Note: the PDK is modified. The flow below ran on ASAP7 with modified .lib files, in which the cells' delays, pin capacitances and power were randomly rescaled. The results are therefore not those of the original ASAP7. The other PDK files (.lef, .gds, wire RC) are unchanged.

$ cat config.mk
export PLATFORM = asap7
export DESIGN_NAME = hilo_acc_reg
export DESIGN_NICKNAME = d
export VERILOG_FILES = /design/src/rtl/hilo_pkg.sv /design/src/rtl/hilo_addsplit.sv /design/src/rtl/hilo_acc_reg.sv
export SDC_FILE = /design/constraint.sdc
export NUM_CORES = 1
export LEC_CHECK = 0
export ABC_AREA = 1
export BC_NLDM_LIB_FILES = /design/modified/asap7sc7p5t_AO_RVT_FF_nldm_211120.lib /design/modified/asap7sc7p5t_INVBUF_RVT_FF_nldm_220122.lib /design/modified/asap7sc7p5t_OA_RVT_FF_nldm_211120.lib /design/modified/asap7sc7p5t_SIMPLE_RVT_FF_nldm_211120.lib /design/modified/asap7sc7p5t_SEQ_RVT_FF_nldm_220123.lib
export BUFFER_PORTS_ARGS = -buffer_cell BUFx2_ASAP7_75t_R
export CAP_MARGIN = 10
export CELL_PAD_IN_SITES_DETAIL_PLACEMENT = 1
export CELL_PAD_IN_SITES_GLOBAL_PLACEMENT = 1
export CORE_MARGIN = 0.5
export CORE_UTILIZATION = 50
export CORNER = BC
export CTS_BUF_LIST = BUFx8_ASAP7_75t_R
export DETAILED_ROUTE_END_ITERATION = 7
export PLACE_DENSITY_LB_ADDON = 0.08
export RECOVER_POWER = 50
export SLEW_MARGIN = 20
export SYNTH_ARGS = -nofsm -noshare
export SYNTH_HDL_FRONTEND = slang
export SYNTH_SLANG_ARGS = --single-unit
$ cat constraint.sdc
# times in ps, capacitances in fF
create_clock -name Clk -period 1095 [get_ports Clk]
set_clock_uncertainty 15 [all_clocks]
set_input_delay 164.25 -clock Clk [delete_from_list [all_inputs] [get_ports Clk]]
set_output_delay 164.25 -clock Clk [all_outputs]
set_load 2 [all_outputs]
$ cat src/rtl/hilo_pkg.sv
// hilo_pkg: shared op codes, FSM states and default width for the HI/LO register block.
package hilo_pkg;
  localparam int W_DEFAULT = 32;
  typedef enum logic [2:0] {
    OP_NOP   = 3'd0,
    OP_WRITE = 3'd1,
    OP_MTHI  = 3'd2,
    OP_MTLO  = 3'd3,
    OP_MADD  = 3'd4,
    OP_MSUB  = 3'd5,
    OP_RSVD  = 3'd6,
    OP_CLEAR = 3'd7
  } opT;
  typedef enum logic {
    ST_IDLE = 1'b0,
    ST_ACC  = 1'b1
  } stateT;
endpackage

$ cat src/rtl/hilo_addsplit.sv
// hilo_addsplit: W-bit adder with carry in/out, one instance per half of the accumulator.
//   a, b  : W-bit addends
//   cin   : carry in
//   sum   : W-bit sum
//   cout  : carry out
module hilo_addsplit #(
  parameter int W = 32
) (
  input  logic [W-1:0] a,
  input  logic [W-1:0] b,
  input  logic         cin,
  output logic [W-1:0] sum,
  output logic         cout
);
  assign {cout, sum} = {1'b0, a} + {1'b0, b} + {{W{1'b0}}, cin};
endmodule

$ cat src/rtl/hilo_acc_reg.sv
// hilo_acc_reg: architectural HI/LO pair with writes, moves, clear and two-cycle MADD/MSUB.
//   Clk      : clock, state updates on the falling edge
//   Reset    : asynchronous active-high reset
//   Op       : operation code, sampled when Valid && Ready
//   Valid    : producer presents Op and operands
//   Ready    : block is idle and can accept an Op
//   ResultHI : high half of product/quotient (WRITE, MADD, MSUB)
//   ResultLO : low half of product/quotient (WRITE, MADD, MSUB)
//   MoveData : rs operand for MTHI/MTLO
//   HIOut    : architectural HI
//   LOOut    : architectural LO
//   Busy     : accumulate in progress
//   debugOut : {HIOut, LOOut}
module hilo_acc_reg
  import hilo_pkg::*;
#(
  parameter int W      = W_DEFAULT,
  parameter bit ACC_EN = 1'b1
) (
  input  logic           Clk,
  input  logic           Reset,
  input  logic [2:0]     Op,
  input  logic           Valid,
  output logic           Ready,
  input  logic [W-1:0]   ResultHI,
  input  logic [W-1:0]   ResultLO,
  input  logic [W-1:0]   MoveData,
  output logic [W-1:0]   HIOut,
  output logic [W-1:0]   LOOut,
  output logic           Busy,
  output logic [2*W-1:0] debugOut
);
  stateT state, stateNext;
  logic [W-1:0] hiReg, loReg, hiNext, loNext;
  logic [W-1:0] loLatch, hiOpLatch, loSum, hiSum, loOperand;
  logic carryLatch, loCarry, unusedHiCarry, isSub, accept, accOp;
  assign accept    = Valid && state == ST_IDLE;
  assign isSub     = opT'(Op) == OP_MSUB;
  assign accOp     = ACC_EN && (opT'(Op) == OP_MADD || opT'(Op) == OP_MSUB);
  // Subtraction is two's complement: invert the operand and inject +1 as carry-in.
  assign loOperand = isSub ? ~ResultLO : ResultLO;
  hilo_addsplit #(.W(W)) uLo (
    .a(loReg), .b(loOperand), .cin(isSub), .sum(loSum), .cout(loCarry)
  );
  // High half runs one cycle later from latched operands; its carry-out is the silent wrap.
  hilo_addsplit #(.W(W)) uHi (
    .a(hiReg), .b(hiOpLatch), .cin(carryLatch), .sum(hiSum), .cout(unusedHiCarry)
  );
  always_comb begin
    stateNext = state;
    hiNext    = hiReg;
    loNext    = loReg;
    if (state == ST_ACC) begin
      stateNext = ST_IDLE;
      hiNext    = hiSum;
      loNext    = loLatch;
    end else if (Valid) begin
      case (opT'(Op))
        OP_WRITE: begin
          hiNext = ResultHI;
          loNext = ResultLO;
        end
        OP_MTHI:  hiNext = MoveData;
        OP_MTLO:  loNext = MoveData;
        OP_CLEAR: begin
          hiNext = '0;
          loNext = '0;
        end
        default:  stateNext = accOp ? ST_ACC : ST_IDLE;
      endcase
    end
  end
  always_ff @(negedge Clk or posedge Reset) begin
    if (Reset) begin
      state      <= ST_IDLE;
      hiReg      <= '0;
      loReg      <= '0;
      loLatch    <= '0;
      hiOpLatch  <= '0;
      carryLatch <= 1'b0;
    end else begin
      state <= stateNext;
      hiReg <= hiNext;
      loReg <= loNext;
      if (accept && accOp) begin
        loLatch    <= loSum;
        carryLatch <= loCarry;
        hiOpLatch  <= isSub ? ~ResultHI : ResultHI;
      end
    end
  end
  assign Ready    = state == ST_IDLE;
  assign Busy     = state == ST_ACC;
  assign HIOut    = hiReg;
  assign LOOut    = loReg;
  assign debugOut = {hiReg, loReg};
endmodule
$ cat asap7_excerpts/config.mk
# Some lines of asap7/config.mk
# The design's config.mk overrides what is set with ?=.
export DONT_USE_CELLS          = *x1p*_ASAP7* *xp*_ASAP7*
export DONT_USE_CELLS          += SDF* ICG*
export MIN_ROUTING_LAYER       ?= M2
export MIN_CLK_ROUTING_LAYER   ?= M4
export MAX_ROUTING_LAYER       ?= M7
$ cat asap7_excerpts/tech.lef
# Some lines of asap7/lef/asap7_tech_1x_201209.lef
LAYER M2
  TYPE ROUTING ;
  DIRECTION HORIZONTAL ;
  WIDTH 0.018 ;
  PITCH 0.045 0.036 ;
END M2
LAYER M3
  TYPE ROUTING ;
  DIRECTION VERTICAL ;
  PITCH 0.036 ;
  WIDTH 0.018 ;
END M3
LAYER M4
  TYPE ROUTING ;
  DIRECTION HORIZONTAL ;
  PITCH 0.048 ;
  WIDTH 0.024 ;
END M4
LAYER M5
  TYPE ROUTING ;
  DIRECTION VERTICAL ;
  PITCH 0.048 ;
  WIDTH 0.024 ;
END M5
LAYER M6
  TYPE ROUTING ;
  DIRECTION HORIZONTAL ;
  PITCH 0.064 ;
  WIDTH 0.032 ;
END M6
LAYER M7
  TYPE ROUTING ;
  DIRECTION VERTICAL ;
  PITCH 0.064 ;
  WIDTH 0.032 ;
  TYPE ROUTING ;
  DIRECTION VERTICAL ;
END M7
# Some lines of asap7/lef/asap7sc7p5t_28_R_1x_220121a.lef
SITE asap7sc7p5t
  CLASS CORE ;
  SIZE 0.054 BY 0.270 ;
END asap7sc7p5t
$ cat asap7_excerpts/setRC.tcl
# Some lines of asap7/setRC.tcl
# kohm/um and fF/um, for estimates until the routed wires are extracted.
set_layer_rc -layer M2 -resistance 4.62311E-02 -capacitance 1.84542E-01
set_layer_rc -layer M3 -resistance 3.63251E-02 -capacitance 1.53955E-01
set_layer_rc -layer M4 -resistance 2.03083E-02 -capacitance 1.89434E-01
set_layer_rc -layer M5 -resistance 1.93005E-02 -capacitance 1.71593E-01
set_layer_rc -layer M6 -resistance 1.18619E-02 -capacitance 1.76146E-01
set_layer_rc -layer M7 -resistance 1.25311E-02 -capacitance 1.47030E-01
set_wire_rc -signal -resistance 3.23151E-02 -capacitance 1.73323E-01
set_wire_rc -clock -resistance 5.13971E-02 -capacitance 1.44549E-01
$ cat asap7_excerpts/modified/cells.lib
/* modified .lib (not the original values) */
/* An excerpt, not the whole library; the values are the modified ones that the flow read. Cells:
   for some kinds of gate, the type with the most instances after synthesis (run 1). The tables are
   samples, cut to their first index points. All files have the units and conditions of the first.
   Everything else is left out. */
/* /design/modified/asap7sc7p5t_AO_RVT_FF_nldm_211120.lib (modified) */
library (asap7sc7p5t_AO_RVT_FF_nldm_211120) {
  delay_model : table_lookup;
  capacitive_load_unit (1,ff);
  leakage_power_unit : "1pW";
  time_unit : "1ps";
  voltage_unit : "1V";
  nom_voltage : 0.77;
  lu_table_template (delay_template_7x7_x1) {
    variable_1 : input_net_transition;
    variable_2 : total_output_net_capacitance;
  }
  cell (AO21x1_ASAP7_75t_R) {
    area : 0.08748;
    leakage_power () {
      value : 95.9577;
    }
    pin (Y) {
      direction : output;
      function : "(A1 * A2) + (B)";
      max_capacitance : 46.08;
      timing () {
        related_pin : "A1";
        timing_sense : positive_unate;
        timing_type : combinational;
        cell_rise (delay_template_7x7_x1) {
          index_1 ("5, 10");
          index_2 ("0.72, 1.44");
          values ( \
            "18.2121, 21.5719", \
            "19.5089, 22.8741" \
          );
        }
      }
    }
    pin (A1) {
      direction : input;
      capacitance : 0.508407;
    }
    pin (A2) {
      direction : input;
      capacitance : 0.520022;
    }
    pin (B) {
      direction : input;
      capacitance : 0.52026;
    }
  }
}
/* /design/modified/asap7sc7p5t_INVBUF_RVT_FF_nldm_220122.lib (modified) */
library (asap7sc7p5t_INVBUF_RVT_FF_nldm_211120) {
  lu_table_template (delay_template_7x7_x1) {
    variable_1 : input_net_transition;
    variable_2 : total_output_net_capacitance;
  }
  cell (BUFx2_ASAP7_75t_R) {
    area : 0.0729;
    leakage_power () {
      value : 100.895;
    }
    pin (Y) {
      direction : output;
      function : "A";
      max_capacitance : 92.16;
      timing () {
        related_pin : "A";
        timing_sense : positive_unate;
        timing_type : combinational;
        cell_rise (delay_template_7x7_x1) {
          index_1 ("5, 10");
          index_2 ("1.44, 2.88");
          values ( \
            "11.1647, 13.1768", \
            "12.5062, 14.5133" \
          );
        }
      }
    }
    pin (A) {
      direction : input;
      capacitance : 0.663598;
    }
  }
  cell (INVx1_ASAP7_75t_R) {
    area : 0.04374;
    leakage_power () {
      value : 39.1394;
    }
    pin (Y) {
      direction : output;
      function : "!A";
      max_capacitance : 46.08;
      timing () {
        related_pin : "A";
        timing_sense : negative_unate;
        timing_type : combinational;
        cell_rise (delay_template_7x7_x1) {
          index_1 ("5, 10");
          index_2 ("0.72, 1.44");
          values ( \
            "5.35398, 7.38976", \
            "6.87759, 9.12331" \
          );
        }
      }
    }
    pin (A) {
      direction : input;
      capacitance : 0.615344;
    }
  }
}
/* /design/modified/asap7sc7p5t_OA_RVT_FF_nldm_211120.lib (modified) */
library (asap7sc7p5t_OA_RVT_FF_nldm_211120) {
  lu_table_template (delay_template_7x7_x1) {
    variable_1 : input_net_transition;
    variable_2 : total_output_net_capacitance;
  }
  power_lut_template (power_template_7x7_x1) {
    variable_1 : input_transition_time;
    variable_2 : total_output_net_capacitance;
  }
  cell (OAI21x1_ASAP7_75t_R) {
    area : 0.11664;
    leakage_power () {
      value : 102.564;
    }
    pin (Y) {
      direction : output;
      function : "(!A1 * !A2) + (!B)";
      max_capacitance : 46.08;
      timing () {
        related_pin : "A1";
        timing_sense : negative_unate;
        timing_type : combinational;
        cell_rise (delay_template_7x7_x1) {
          index_1 ("5, 10, 20");
          index_2 ("0.72, 1.44");
          values ( \
            "9.07268, 11.3526", \
            "10.8641, 13.1083", \
            "13.8539, 16.6297" \
          );
        }
      }
      internal_power () {
        related_pin : "B";
        when : "(!A1 * A2)";
        rise_power (power_template_7x7_x1) {
          index_1 ("5, 10, 20");
          index_2 ("0.72, 1.44, 2.88");
          values ( \
            "0.502131, 0.51184, 0.525344", \
            "0.490498, 0.496357, 0.508736", \
            "0.490637, 0.495084, 0.499716" \
          );
        }
      }
    }
    pin (A1) {
      direction : input;
      capacitance : 1.04094;
    }
    pin (A2) {
      direction : input;
      capacitance : 0.906293;
    }
    pin (B) {
      direction : input;
      capacitance : 1.15827;
    }
  }
}
/* /design/modified/asap7sc7p5t_SIMPLE_RVT_FF_nldm_211120.lib (modified) */
library (asap7sc7p5t_SIMPLE_RVT_FF_nldm_250407) {
  lu_table_template (delay_template_7x7) {
    variable_1 : input_net_transition;
    variable_2 : total_output_net_capacitance;
  }
  power_lut_template (power_template_7x7) {
    variable_1 : input_transition_time;
    variable_2 : total_output_net_capacitance;
  }
  cell (AND2x2_ASAP7_75t_R) {
    area : 0.08748;
    cell_leakage_power : 86.82;
    leakage_power () {
      value : 86.82;
    }
    pin (Y) {
      direction : output;
      function : "(A * B)";
      max_capacitance : 92.16;
      timing () {
        related_pin : "A";
        timing_sense : positive_unate;
        timing_type : combinational;
        cell_rise (delay_template_7x7) {
          index_1 ("5, 10");
          index_2 ("1.44, 2.88");
          values ( \
            "12.754, 14.9379", \
            "13.6053, 15.7871" \
          );
        }
      }
      internal_power () {
        related_pin : "B";
        rise_power (power_template_7x7) {
          index_1 ("5, 10, 20");
          index_2 ("1.44, 2.88");
          values ( \
            "0.664095, 0.686272", \
            "0.654053, 0.673438", \
            "0.641416, 0.653406" \
          );
        }
      }
    }
    pin (A) {
      direction : input;
      capacitance : 0.559872;
    }
    pin (B) {
      direction : input;
      capacitance : 0.571241;
    }
  }
  cell (MAJx2_ASAP7_75t_R) {
    area : 0.13122;
    cell_leakage_power : 165.479;
    leakage_power () {
      value : 165.479;
    }
    pin (Y) {
      direction : output;
      function : "(A * B) + (A * C) + (B * C)";
      max_capacitance : 92.16;
      timing () {
        related_pin : "A";
        timing_sense : positive_unate;
        timing_type : combinational;
        cell_rise (delay_template_7x7) {
          index_1 ("5, 10, 20");
          index_2 ("1.44, 2.88");
          values ( \
            "22.2719, 25.7177", \
            "24.2076, 27.648", \
            "28.0367, 31.4669" \
          );
        }
      }
    }
    pin (A) {
      direction : input;
      capacitance : 0.699694;
    }
    pin (B) {
      direction : input;
      capacitance : 1.32574;
    }
    pin (C) {
      direction : input;
      capacitance : 1.14168;
    }
  }
  cell (NAND2x1_ASAP7_75t_R) {
    area : 0.08748;
    cell_leakage_power : 107.344;
    leakage_power () {
      value : 107.344;
    }
    pin (Y) {
      direction : output;
      function : "(!A) + (!B)";
      max_capacitance : 46.08;
      timing () {
        related_pin : "A";
        timing_sense : negative_unate;
        timing_type : combinational;
        cell_rise (delay_template_7x7) {
          index_1 ("5, 10");
          index_2 ("0.72, 1.44");
          values ( \
            "9.30593, 11.7086", \
            "11.2728, 13.6898" \
          );
        }
      }
    }
    pin (A) {
      direction : input;
      capacitance : 1.17609;
    }
    pin (B) {
      direction : input;
      capacitance : 1.1778;
    }
  }
  cell (NOR2x1_ASAP7_75t_R) {
    area : 0.08748;
    cell_leakage_power : 68.8093;
    leakage_power () {
      value : 68.8093;
    }
    pin (Y) {
      direction : output;
      function : "(!A * !B)";
      max_capacitance : 46.08;
      timing () {
        related_pin : "A";
        timing_sense : negative_unate;
        timing_type : combinational;
        cell_rise (delay_template_7x7) {
          index_1 ("5, 10, 20");
          index_2 ("0.72, 1.44");
          values ( \
            "7.75681, 9.91643", \
            "9.1501, 11.3786", \
            "10.9451, 13.6021" \
          );
        }
      }
    }
    pin (A) {
      direction : input;
      capacitance : 1.06765;
    }
    pin (B) {
      direction : input;
      capacitance : 1.08211;
    }
  }
  cell (OR2x2_ASAP7_75t_R) {
    area : 0.08748;
    cell_leakage_power : 147.383;
    leakage_power () {
      value : 147.383;
    }
    pin (Y) {
      direction : output;
      function : "(A) + (B)";
      max_capacitance : 92.16;
      timing () {
        related_pin : "A";
        timing_sense : positive_unate;
        timing_type : combinational;
        cell_rise (delay_template_7x7) {
          index_1 ("5, 10");
          index_2 ("1.44, 2.88, 5.76");
          values ( \
            "11.7126, 13.644, 17.0487", \
            "12.9924, 14.9188, 18.3298" \
          );
        }
      }
    }
    pin (A) {
      direction : input;
      capacitance : 0.447813;
    }
    pin (B) {
      direction : input;
      capacitance : 0.446193;
    }
  }
  cell (TIEHIx1_ASAP7_75t_R) {
    area : 0.04374;
    cell_leakage_power : 0.78701;
    leakage_power () {
      value : 0.78701;
    }
    pin (H) {
      direction : output;
      function : "1";
    }
  }
  cell (XOR2x2_ASAP7_75t_R) {
    area : 0.16038;
    cell_leakage_power : 157.72;
    leakage_power () {
      value : 157.72;
    }
    pin (Y) {
      direction : output;
      function : "(A * !B) + (!A * B)";
      max_capacitance : 92.16;
      timing () {
        related_pin : "A";
        timing_sense : non_unate;
        timing_type : combinational;
        cell_rise (delay_template_7x7) {
          index_1 ("5, 10, 20");
          index_2 ("1.44, 2.88, 5.76");
          values ( \
            "25.3486, 28.1855, 33.0148", \
            "26.9587, 29.8002, 34.6286", \
            "29.7591, 32.6029, 37.4343" \
          );
        }
      }
    }
    pin (A) {
      direction : input;
      capacitance : 1.09541;
    }
    pin (B) {
      direction : input;
      capacitance : 1.18991;
    }
  }
}
/* /design/modified/asap7sc7p5t_SEQ_RVT_FF_nldm_220123.lib (modified) */
library (asap7sc7p5t_SEQ_RVT_FF_nldm_220123) {
  lu_table_template (delay_template_7x7) {
    variable_1 : input_net_transition;
    variable_2 : total_output_net_capacitance;
  }
  power_lut_template (passive_power_template_7x1) {
    variable_1 : input_transition_time;
  }
  cell (DFFASRHQNx1_ASAP7_75t_R) {
    area : 0.37908;
    leakage_power () {
      value : 369.902;
    }
    pin (QN) {
      direction : output;
      function : "IQN";
      max_capacitance : 46.08;
      timing () {
        related_pin : "CLK";
        timing_sense : non_unate;
        timing_type : rising_edge;
        cell_rise (delay_template_7x7) {
          index_1 ("5, 10, 20");
          index_2 ("0.72, 1.44, 2.88");
          values ( \
            "31.4023, 34.4044, 39.3596", \
            "32.6902, 35.7008, 40.6584", \
            "34.9918, 38.0028, 42.9599" \
          );
        }
      }
    }
    pin (CLK) {
      direction : input;
      capacitance : 0.573593;
      internal_power () {
        when : "(!D * !RESETN * !SETN * !QN)";
        rise_power (passive_power_template_7x1) {
          index_1 ("5, 10");
          values ( \
            "0.36126, 0.356033" \
          );
        }
      }
    }
    pin (D) {
      direction : input;
      capacitance : 0.710709;
    }
    pin (RESETN) {
      direction : input;
      capacitance : 0.915316;
    }
    pin (SETN) {
      direction : input;
      capacitance : 1.32748;
    }
    ff (IQN,IQNN) {
      clear : "!SETN";
      clocked_on : "CLK";
      next_state : "!D";
      preset : "!RESETN";
    }
  }
}
The following results are with the modified .lib, not the original.
# --- Word-level counts from Yosys, hierarchy flattened ---
# Index checks and enable logic that the tools add are counted.
# Widths: inputs -> output; s select.
totals:
  register_bits: 130
  inputBits: 102
  output_inout_bits: 130
  word_cells: 40
classes:
  add_sub_neg: 4
  n_eq_ne: 6
  mux: 12
  n_bitwise: 3
  n_reduce_logical: 9
ops:
  columns: ["operator", "n"]
  rows:
  - ["$mux 32", 6]
  - ["$pmux 32 s3", 2]
  - ["$not 32->32", 2]
  - ["$add 32x32->33", 1]
  - ["$add 33x1->33", 1]
  - ["$add 32x1->32", 1]
  - ["$add 32x32->32", 1]
  - ["$eq 3x3->1 const B", 3]
  - ["$reduce_bool 4->1", 2]
  - ["$eq 3x2->1 const B", 2]
  - ["$mux 1", 4]
  - ["$reduce_and 2->1", 2]
  - ["$reduce_or 4->1", 1]
  - ["$eq 3x1->1 const B", 1]
  - ["$logic_and 1x1->1", 2]
  - ["$reduce_bool 2->1", 1]
  - ["$logic_or 1x1->1", 1]
  - ["$not 1->1", 1]

# --- Logic depth before layout (Yosys ltp) ---
# Gate-level depths: netlist (run 1).
logic_depth:
  depth_word: 6
  depth_mapped: 16
  mapped_depth_nobuf: 15

# --- Modules after synthesis ---
# From an unflattened synthesis (run 1), not the netlist that was laid out.
hier_totals:
  hier_cells: 1762
  hier_area_um2: 205.418
by_module_without_submodules:
  columns: ["module", "instances", "cells_each", "area_per_inst_um2"]
  rows:
  - ["hilo_acc_reg", 1, 988, 126.511]
  - ["hilo_addsplit", 2, 387, 39.453]

# --- Use of the excerpt's cells after synthesis (run 1) ---
synth_cells_by_type:
  columns: ["cell", "n", "total_area_um2"]
  rows:
  - ["INVx1", 247, 10.804]
  - ["AND2x2", 195, 17.059]
  - ["OAI21x1", 154, 17.963]
  - ["NOR2x1", 144, 12.597]
  - ["AO21x1", 133, 11.635]
  - ["DFFASRHQNx1", 130, 49.280]
  - ["BUFx2", 122, 8.894]
  - ["XOR2x2", 96, 15.396]
  - ["NAND2x1", 96, 8.398]
  - ["OR2x2", 44, 3.849]
  - ["MAJx2", 19, 2.493]
  - ["TIEHIx1", 1, 0.044]
  - ["other types (29)", 348, 43.594]
  - ["total", 1729, 202.006]

The following results are with the modified .lib, not the original.
==> results of run 1 <==
sequential cells by signal, summed over array words and instances (netlist names):
signal      count
HIOut          32
LOOut          32
hiOpLatch      32
loLatch        32
Busy            1
carryLatch      1
metrics by stage:
| stage | power [mW] | instances | instance area (um^2) | setup slack [ps] | hold WS, ps |
|---|---|---|---|---|---|
| after floorplan | 0.9824 | 1858 | 207.6 | 73.79 | 17.84 |
| after global placement | 1.087 | 2119 | 220.3 | 55.94 | 19.20 |
| after detailed placement | 1.095 | 2119 | 220.3 | 49.67 | 19.23 |
| after CTS | 1.350 | 2280 | 232.5 | 103.3 | 19.29 |
| after global routing | 1.401 | 2280 | 232.3 | 89.76 | 21.28 |
| final | 1.347 | 2280 | 232.3 | 93.97 | 19.24 |
area by class of cell:
type	count	area (um^2)
well taps	148	4.316
multi-input cells	1211	131.4
fillers	3272	167.9
flip-flops and latches	130	49.28
clock inverters	145	9.287
tie cells	130	5.686
repair buffers	247	18.25
clock buffers	17	2.974
inverters	252	11.15
kinds of logic after synthesis:
| family | synth area share [%] |
|---|---|
| fa+ha+maj | 1.537 |
| xor+xnor | 9.946 |
| compound gates | 28.53 |
| simple gates | 24.98 |
| buf+inv | 10.59 |
| flops | 24.40 |
| other cells | 0.02165 |
worst register-to-register path, stage delays in order, from the launching register on:
cell and delay [ps]:
DFFASRHQNx1 38, INVx1 16, FAx1 23, INVx1 19, FAx1 30, OR4x1 33
NOR2x1 13, NOR2x1 17, OAI21x1 19, AND2x2 19, NOR2x1 21, OAI21x1 20
XOR2x2 27, OAI21x1 10, AND2x2 15
how the worst max path moves through the flow:
stage,start,endpoint,slack (ps),cells after the start
CTS,Op[1],loLatch[29],103,13
floorplan,Reset,Busy,74,1
finish,Op[1],loLatch[29],94,13
global placement,Op[1],loLatch[25],56,14
global route,Op[1],loLatch[29],90,13
detailed placement,Op[1],loLatch[29],50,13
where the power goes:
| group | internal [mW] | total [mW] | switching [mW] |
|---|---|---|---|
| logic | 0.391 | 0.758 | 0.367 |
| registers | 0.243 | 0.296 | 0.0533 |
| clock network | 0.143 | 0.293 | 0.151 |
| total | 0.776 | 1.35 | 0.571 |
cells in the final DEF (no fill, tap or decap), types with 96 or more instances in the layout:
cell,count
NOR2x1,143
AOI21x1,102
AND2x2,195
BUFx2,234
AO21x1,131
DFFASRHQNx1,130
XOR2x2,96
OAI21x1,154
NAND2x1,96
TIEHIx1,130
INVx1,375
routing by layer:
layer / track usage (%) / vias to the layer above / share of wire [%]
M6: 0 / 0 / 0
M5: 5.900 / 0 / 4.8
M3: 30.54 / 1018 / 50
M4: 4.607 / 309 / 9.5
M1: - / 6182 / -
M2: 32.96 / 9094 / 36
M7: 0 / - / 0
==> impl_metrics.tcl, run 1 <==
set metrics [dict create \
    syn_area_um2 202.0 \
    yosysSeqAreaShare_pct 24.40 \
    ant_nets 0 \
    clk_pin_slew_ps 8 \
    cp_top_family "simple AND/OR/NAND/NOR gates" \
    synthFlopType "DFFASRHQNx1" \
    layout.nets 2224 \
    worstPathMaxFanout 36 \
    maxSlewViolCount 62 \
    r2r_slack_ps 743 \
    worstPathRequired_ps 575 \
    clkSinkCount 130 \
    wl_m3_um 2738 \
    holdPathStages 1 \
    p_leak_nw 164.1 \
    tritoncts "done" \
    cp.arrival_ps 481 \
    placement.io_buffers 231 \
    hold_end "loLatch[3]" \
    end_kind "flop" \
    vias_per_cell 7.282 \
    r2r_cells 14 \
    synth_area_leaders "DFFASRHQNx1 24%, OAI21x1 8.9%, AND2x2 8.4%, XOR2x2 7.6%, NOR2x1 6.2%" \
    m4WireLength_um 520 \
    synth_area_per_cell_um2 0.1168 \
    htreeDepth 4 \
    cts_buffers 17 \
    m2Wirelength_um 1964 \
    power_density_nw_per_um2 5800 \
    layout-drive-gt1-share_pct 33.54 \
    ys_seq_elements 130 \
    setup_viol 0 \
    timing.rr.end "HIOut[22]" \
    syn_to_final_growth_pct 15.01 \
    yosys_warnings 1 \
    coreArea_um2 400.3 \
    io_pins 232 \
    synth_cell_types 41 \
    worst-path-buf-inv 3 \
    violations "capacitance limit, slew limit" \
    routed_wl_um 5485 \
    path_class "in2reg" \
    first_iter_violations 248 \
    cp_slowest_cell "AND3x4" \
    route.vias.total 16600 \
    wire_per_inst_um 2.406 \
    dieArea_um2 445.2 \
    grt_max_degree 62 \
    grtUsageTotal_pct 15.10 \
    post-route-drc-count 0 \
    syn_inst 1729 \
    finalSetupTns_ps 0 \
    startpoint_type "primary input" \
    antennaDiodeCount 0 \
    hpwl_um 4309 \
    max_cap_viol_count 1 \
    yosysTopAreaCell "DFFASRHQNx1" \
    vdd_drop_max_mv 1.521 \
    hold_path.class "reg2reg" \
    slew_headroom_pct -49.65 \
    status "finished, violations left" \
    cts_setup_buffers 0 \
    grt_pass1_vias 16140 \
    max_stage_delay_ps 37 \
    gp_congestion 0.6239 \
    dr.pass1.iters 4 \
    die_w_um 21.10 \
    hold_viol 0 \
    fp.dieH_um 21.10 \
    grt-ovfl-total 0 \
    min_from "loLatch[3]" \
    cts_buffer_depth 2 \
    utilization_pct 58.04 \
    rsz0062_at_grt "false" \
    r2r_start "carryLatch" \
    cts_hold_buf 0 \
    clk_latency_ps 59 \
    crit_chain "BUFx2 > INVx4 > AND3x4 > BUFx3 > XOR2x2 > XOR2x2 > AND2x2 > AND4x1 > AND2x2 > OAI21x1 > AOI21x1 > NOR2x1 > OAI21x1" \
    yosys-top-cells-count "247 x INVx1, 195 x AND2x2, 154 x OAI21x1" \
    yosysTopAreaCellShare_pct 24.40 \
    synth.most_common_cell "INVx1" \
    ctsRootBufferMaster "BUFx8" \
    worst_pin_slew_ps 478.9 \
    row_count 74 \
    start_util_pct 50.47 \
    cts_resized 0 \
    postSynth.asyncResetShare_pct 100.0 \
    grt_pass1_wl_um 8418 \
]
Note: power is estimated with default switching activity, not from simulation.
==> run 2: changes to the inputs <==
PLACE_DENSITY = 0.89   (was default)
PLACE_DENSITY_LB_ADDON = default   (was 0.08)
REMOVE_ABC_BUFFERS = 1   (was default)
The following results are with the modified .lib, not the original.
==> impl_metrics.tcl, run 2 (same netlist as run 1, synthesis figures left out) <==
set metrics [dict create \
    post-route-drc-count 0 \
    startpoint_type "primary input" \
    mostFrequentLayoutCell "INVx1" \
    clk_pin_slew_ps 8 \
    path_class "in2reg" \
    gp_congestion 0.6515 \
    placement.io_buffers 231 \
    clkSinkCount 130 \
    io_pins 232 \
    coreArea_um2 400.3 \
    start_util_pct 50.47 \
    p_leak_nw 163.8 \
    r2r_slack_ps 753 \
    rsz0062_at_grt "false" \
    cts_setup_buffers 0 \
    hold_viol 0 \
    htreeDepth 4 \
    dieArea_um2 445.2 \
    clk_latency_ps 55 \
    vdd_drop_max_mv 1.459 \
    first_iter_violations 258 \
    vias_per_cell 7.279 \
    layout-drive-gt1-share_pct 33.49 \
    antennaDiodeCount 0 \
    m4WireLength_um 542 \
    routed_wl_um 5407 \
    hold_path.class "reg2reg" \
    wl_m3_um 2843 \
    max_cap_viol_count 0 \
    ctsRootBufferMaster "BUFx8" \
    power_density_nw_per_um2 5777 \
    row_count 74 \
    setup_viol 0 \
    grt_pass1_wl_um 8387 \
    cts_hold_buf 0 \
    m2Wirelength_um 1758 \
    layout.nets 2224 \
    dp_slack_ps 52.26 \
    tritoncts "done" \
    route.vias.total 16600 \
    cts_resized 0 \
    end_kind "flop" \
    grt_pass1_vias 16610 \
    worst_pin_slew_ps 261.2 \
    cts_buffers 17 \
    ant_nets 0 \
    worstPathMaxFanout 31 \
    grt_max_degree 70 \
    grtUsageTotal_pct 14.80 \
    layout_common_cells "376 x INVx1, 233 x BUFx2, 195 x AND2x2, 154 x OAI21x1, 143 x NOR2x1" \
    setup_ws_ps 96.02 \
    hpwl_um 4159 \
    slew_headroom_pct 18.37 \
    maxSlewViolCount 0 \
    status "finished clean" \
    dr.pass1.iters 4 \
    fp.dieH_um 21.10 \
    worstPathRequired_ps 569 \
    die_w_um 21.10 \
    final_cells 2280 \
    cp.arrival_ps 473 \
    grt-ovfl-total 0 \
    dp_cells 2119 \
    cts_buffer_depth 2 \
    wire_per_inst_um 2.371 \
    syn_to_final_growth_pct 14.76 \
]
==> run 2: through the flow <==
step	TNS [ps]	power (mW)	utilization [%]	instance area, um^2	hold slack [ps]
after floorplan	-5074	0.9572	-	197.4	17.84
after global placement	0	1.081	55.04	220.3	19.52
after detailed placement	0	1.091	55.04	220.3	20.09
after CTS	0	1.340	57.94	231.9	20.23
after global routing	0	1.392	57.92	231.8	21.98
final	0	1.339	57.92	231.8	19.80
==> run 2: cell type report <==
cell class / count / area, um^2
Sequential cell: 130 / 49.28
Fill cell: 3176 / 168.5
Tie cell: 130 / 5.686
Inverter: 252 / 11.15
Timing Repair Buffer: 247 / 18.33
Multi-Input combinational cell: 1211 / 131.4
Clock inverter: 145 / 8.704
Clock buffer: 17 / 2.974
Tap cell: 148 / 4.316
==> run 2: per-layer routing <==
metal	global-route usage (%)	share of wire [%]	vias up
M1	-	-	6184
M4	4.297	10	304
M6	0	0.055	2
M3	31.87	53	1128
M2	30.18	33	8973
M7	0.2002	0.17	-
M5	5.615	4.6	4
==> run 2: critical path: stages <==
cell and delay, ps:
BUFx2 20, INVx4 19, AND3x4 35, BUFx6f 27, XOR2x2 38, XOR2x2 31
AND2x2 19, NAND2x1 13, NOR2x1 13, AND2x2 16, OAI21x1 12, AOI21x1 18
NOR2x1 11, OAI21x1 12
==> run 2: path summary, 6_finish.rpt <==
| check | start | endpoint | cells after the start |
|---|---|---|---|
| max | Op[1] | loLatch[31] | 14 |
| min | loLatch[3] | loLatch[3] | 1 |
| max reg2reg | Busy | HIOut[16] | 7 |
| min reg2reg | loLatch[3] | loLatch[3] | 1 |
| max in group asynchronous | Reset | hiOpLatch[28] | 3 |
| min in group asynchronous | Reset | hiOpLatch[0] | 2 |
==> run 2: power by group <==
| part | internal [mW] | total (mW) | switching (mW) |
|---|---|---|---|
| Clock | 0.139 | 0.286 | 0.146 |
| Sequential | 0.243 | 0.296 | 0.0530 |
| Combinational | 0.390 | 0.758 | 0.367 |
| Total | 0.772 | 1.34 | 0.567 |
==> run 3: changes to the inputs <==
REMOVE_ABC_BUFFERS = default   (was 1)
The following results are with the modified .lib, not the original.
==> impl_metrics.tcl, run 3 (same netlist as run 1, synthesis figures left out) <==
set metrics [dict create \
    setup_viol 0 \
    setup_ws_ps 75.81 \
    placement.io_buffers 231 \
    grtUsageTotal_pct 15.13 \
    pwr-share-seq_pct 22.2 \
    maxSlewViolCount 67 \
    cts_buffer_depth 2 \
    slew_headroom_pct -60.34 \
    dp_slack_ps 50.22 \
    mostFrequentLayoutCell "INVx1" \
    route.vias.total 16840 \
    cts_hold_buf 0 \
    fp.dieH_um 21.10 \
    cts_buffers 17 \
    layout-drive-gt1-share_pct 33.52 \
    worst_pin_slew_ps 513.1 \
    layout_common_cells "376 x INVx1, 234 x BUFx2, 195 x AND2x2, 154 x OAI21x1, 143 x NOR2x1" \
    antennaDiodeCount 0 \
    final_cells 2281 \
    end_kind "flop" \
    p_leak_nw 163.6 \
    switchingPower_uw 567.1 \
    power_frac_clock_pct 20.8 \
    violations "capacitance limit, slew limit" \
    r2r_slack_ps 748 \
    grt_max_degree 67 \
    path_class "in2reg" \
    clk_latency_ps 53 \
    tritoncts "done" \
    io_pins 232 \
    hold_path.class "reg2reg" \
    start_util_pct 50.47 \
    finalSetupTns_ps 0 \
    routed_wl_um 5592 \
    gp_congestion 0.6248 \
    startpoint_type "primary input" \
    ctsRootBufferMaster "BUFx8" \
    vias_per_cell 7.382 \
    coreArea_um2 400.3 \
    wire_per_inst_um 2.452 \
    worstPathRequired_ps 569 \
    timing.rr.end "HIOut[24]" \
    first_iter_violations 279 \
    clkSinkCount 130 \
    holdPathStages 1 \
    cp.arrival_ps 493 \
    post-route-drc-count 0 \
    rsz0062_at_grt "false" \
    die_w_um 21.10 \
    grt_pass1_wl_um 8565 \
    status "finished, violations left" \
    cts_setup_buffers 0 \
    dieArea_um2 445.2 \
    hold_viol 0 \
    ant_nets 0 \
    grt_pass1_vias 16500 \
    clk_pin_slew_ps 7 \
    row_count 74 \
    htreeDepth 4 \
    cts_resized 0 \
    vdd_drop_max_mv 1.639 \
    r2r_cells 7 \
    hold_end "loLatch[3]" \
    r2r_start "Busy" \
    power_density_nw_per_um2 5785 \
    max_cap_viol_count 1 \
    worstPathMaxFanout 46 \
    min_from "loLatch[3]" \
    dr.pass1.iters 4 \
    dp_cells 2120 \
    p_sw_share_pct 42.39 \
    syn_to_final_growth_pct 14.47 \
    holdWs_ps 19.55 \
    p_comb_share_pct 57.0 \
    grt-ovfl-total 0 \
    power.internal_uw 770.5 \
    hpwl_um 4345 \
    layout.nets 2225 \
]
-- run 3: changes by cell type in the layout (fill, tap and decap cells not counted) --
cell / change
BUFx2: +1
INVx3: +3
CKINVDCx8: -1
INVx2: +1
CKINVDCx6p67: -3
INVx5: -2
CKINVDCx5p33: +2
-- run 3: area by class of cell --
| cell class | count | area, um^2 |
|---|---|---|
| Clock inverter | 145 | 8.048 |
| Sequential cell | 130 | 49.28 |
| Multi-Input combinational cell | 1211 | 131.4 |
| Tie cell | 130 | 5.686 |
| Tap cell | 148 | 4.316 |
| Inverter | 252 | 11.15 |
| Timing Repair Buffer | 248 | 18.40 |
| Fill cell | 3163 | 169.0 |
| Clock buffer | 17 | 2.974 |
-- run 3: routing by layer --
layer | vias up | routed length [um] | part of all wire [%] | track usage [%]
M7 | - | 0 | 0 | 0
M5 | 2 | 280 | 5.0 | 5.900
M6 | 2 | 0 | 0 | 0
M1 | 6186 | - | - | -
M3 | 1166 | 2900 | 52 | 32.55
M2 | 9163 | 1814 | 32 | 31.46
M4 | 319 | 596 | 11 | 3.781
-- run 3: worst max-delay path by stage --
| stage | endpoint | start | slack [ps] |
|---|---|---|---|
| final | loLatch[24] | Op[1] | 76 |
| after floorplan | Busy | Reset | 74 |
| after CTS | loLatch[24] | Op[1] | 103 |
| after global placement | loLatch[24] | Op[1] | 53 |
| after global routing | loLatch[24] | Op[1] | 73 |
| after detailed placement | loLatch[24] | Op[1] | 50 |
-- run 3: stage by stage --
stage	utilization, %	area (um^2)	power [mW]
after floorplan	-	207.6	0.9824
after global placement	55.07	220.5	1.084
after detailed placement	55.07	220.5	1.095
after CTS	57.82	231.4	1.336
after global routing	57.77	231.2	1.386
final	57.77	231.2	1.338
-- run 3: worst max-delay path, stage by stage --
cell,delay (ps)
BUFx2,21
INVx4,18
AND3x4,36
AOI21x1,41
INVx1,16
FAx1,24
INVx1,20
NAND2x1,18
OAI21x1,18
NAND2x1,14
AND2x2,17
NOR2x1,16
OAI21x1,16
NAND2x1,10
OAI21x1,11
-- run 3: power groups by stage --
stage                     clock network, mW  registers (mW)  logic [mW]
after floorplan                      0.0407           0.290       0.651
after global placement               0.0407           0.297       0.746
after detailed placement             0.0407           0.298       0.756
after CTS                             0.279           0.296       0.760
after global routing                  0.296           0.300       0.790
final                                 0.278           0.298       0.762
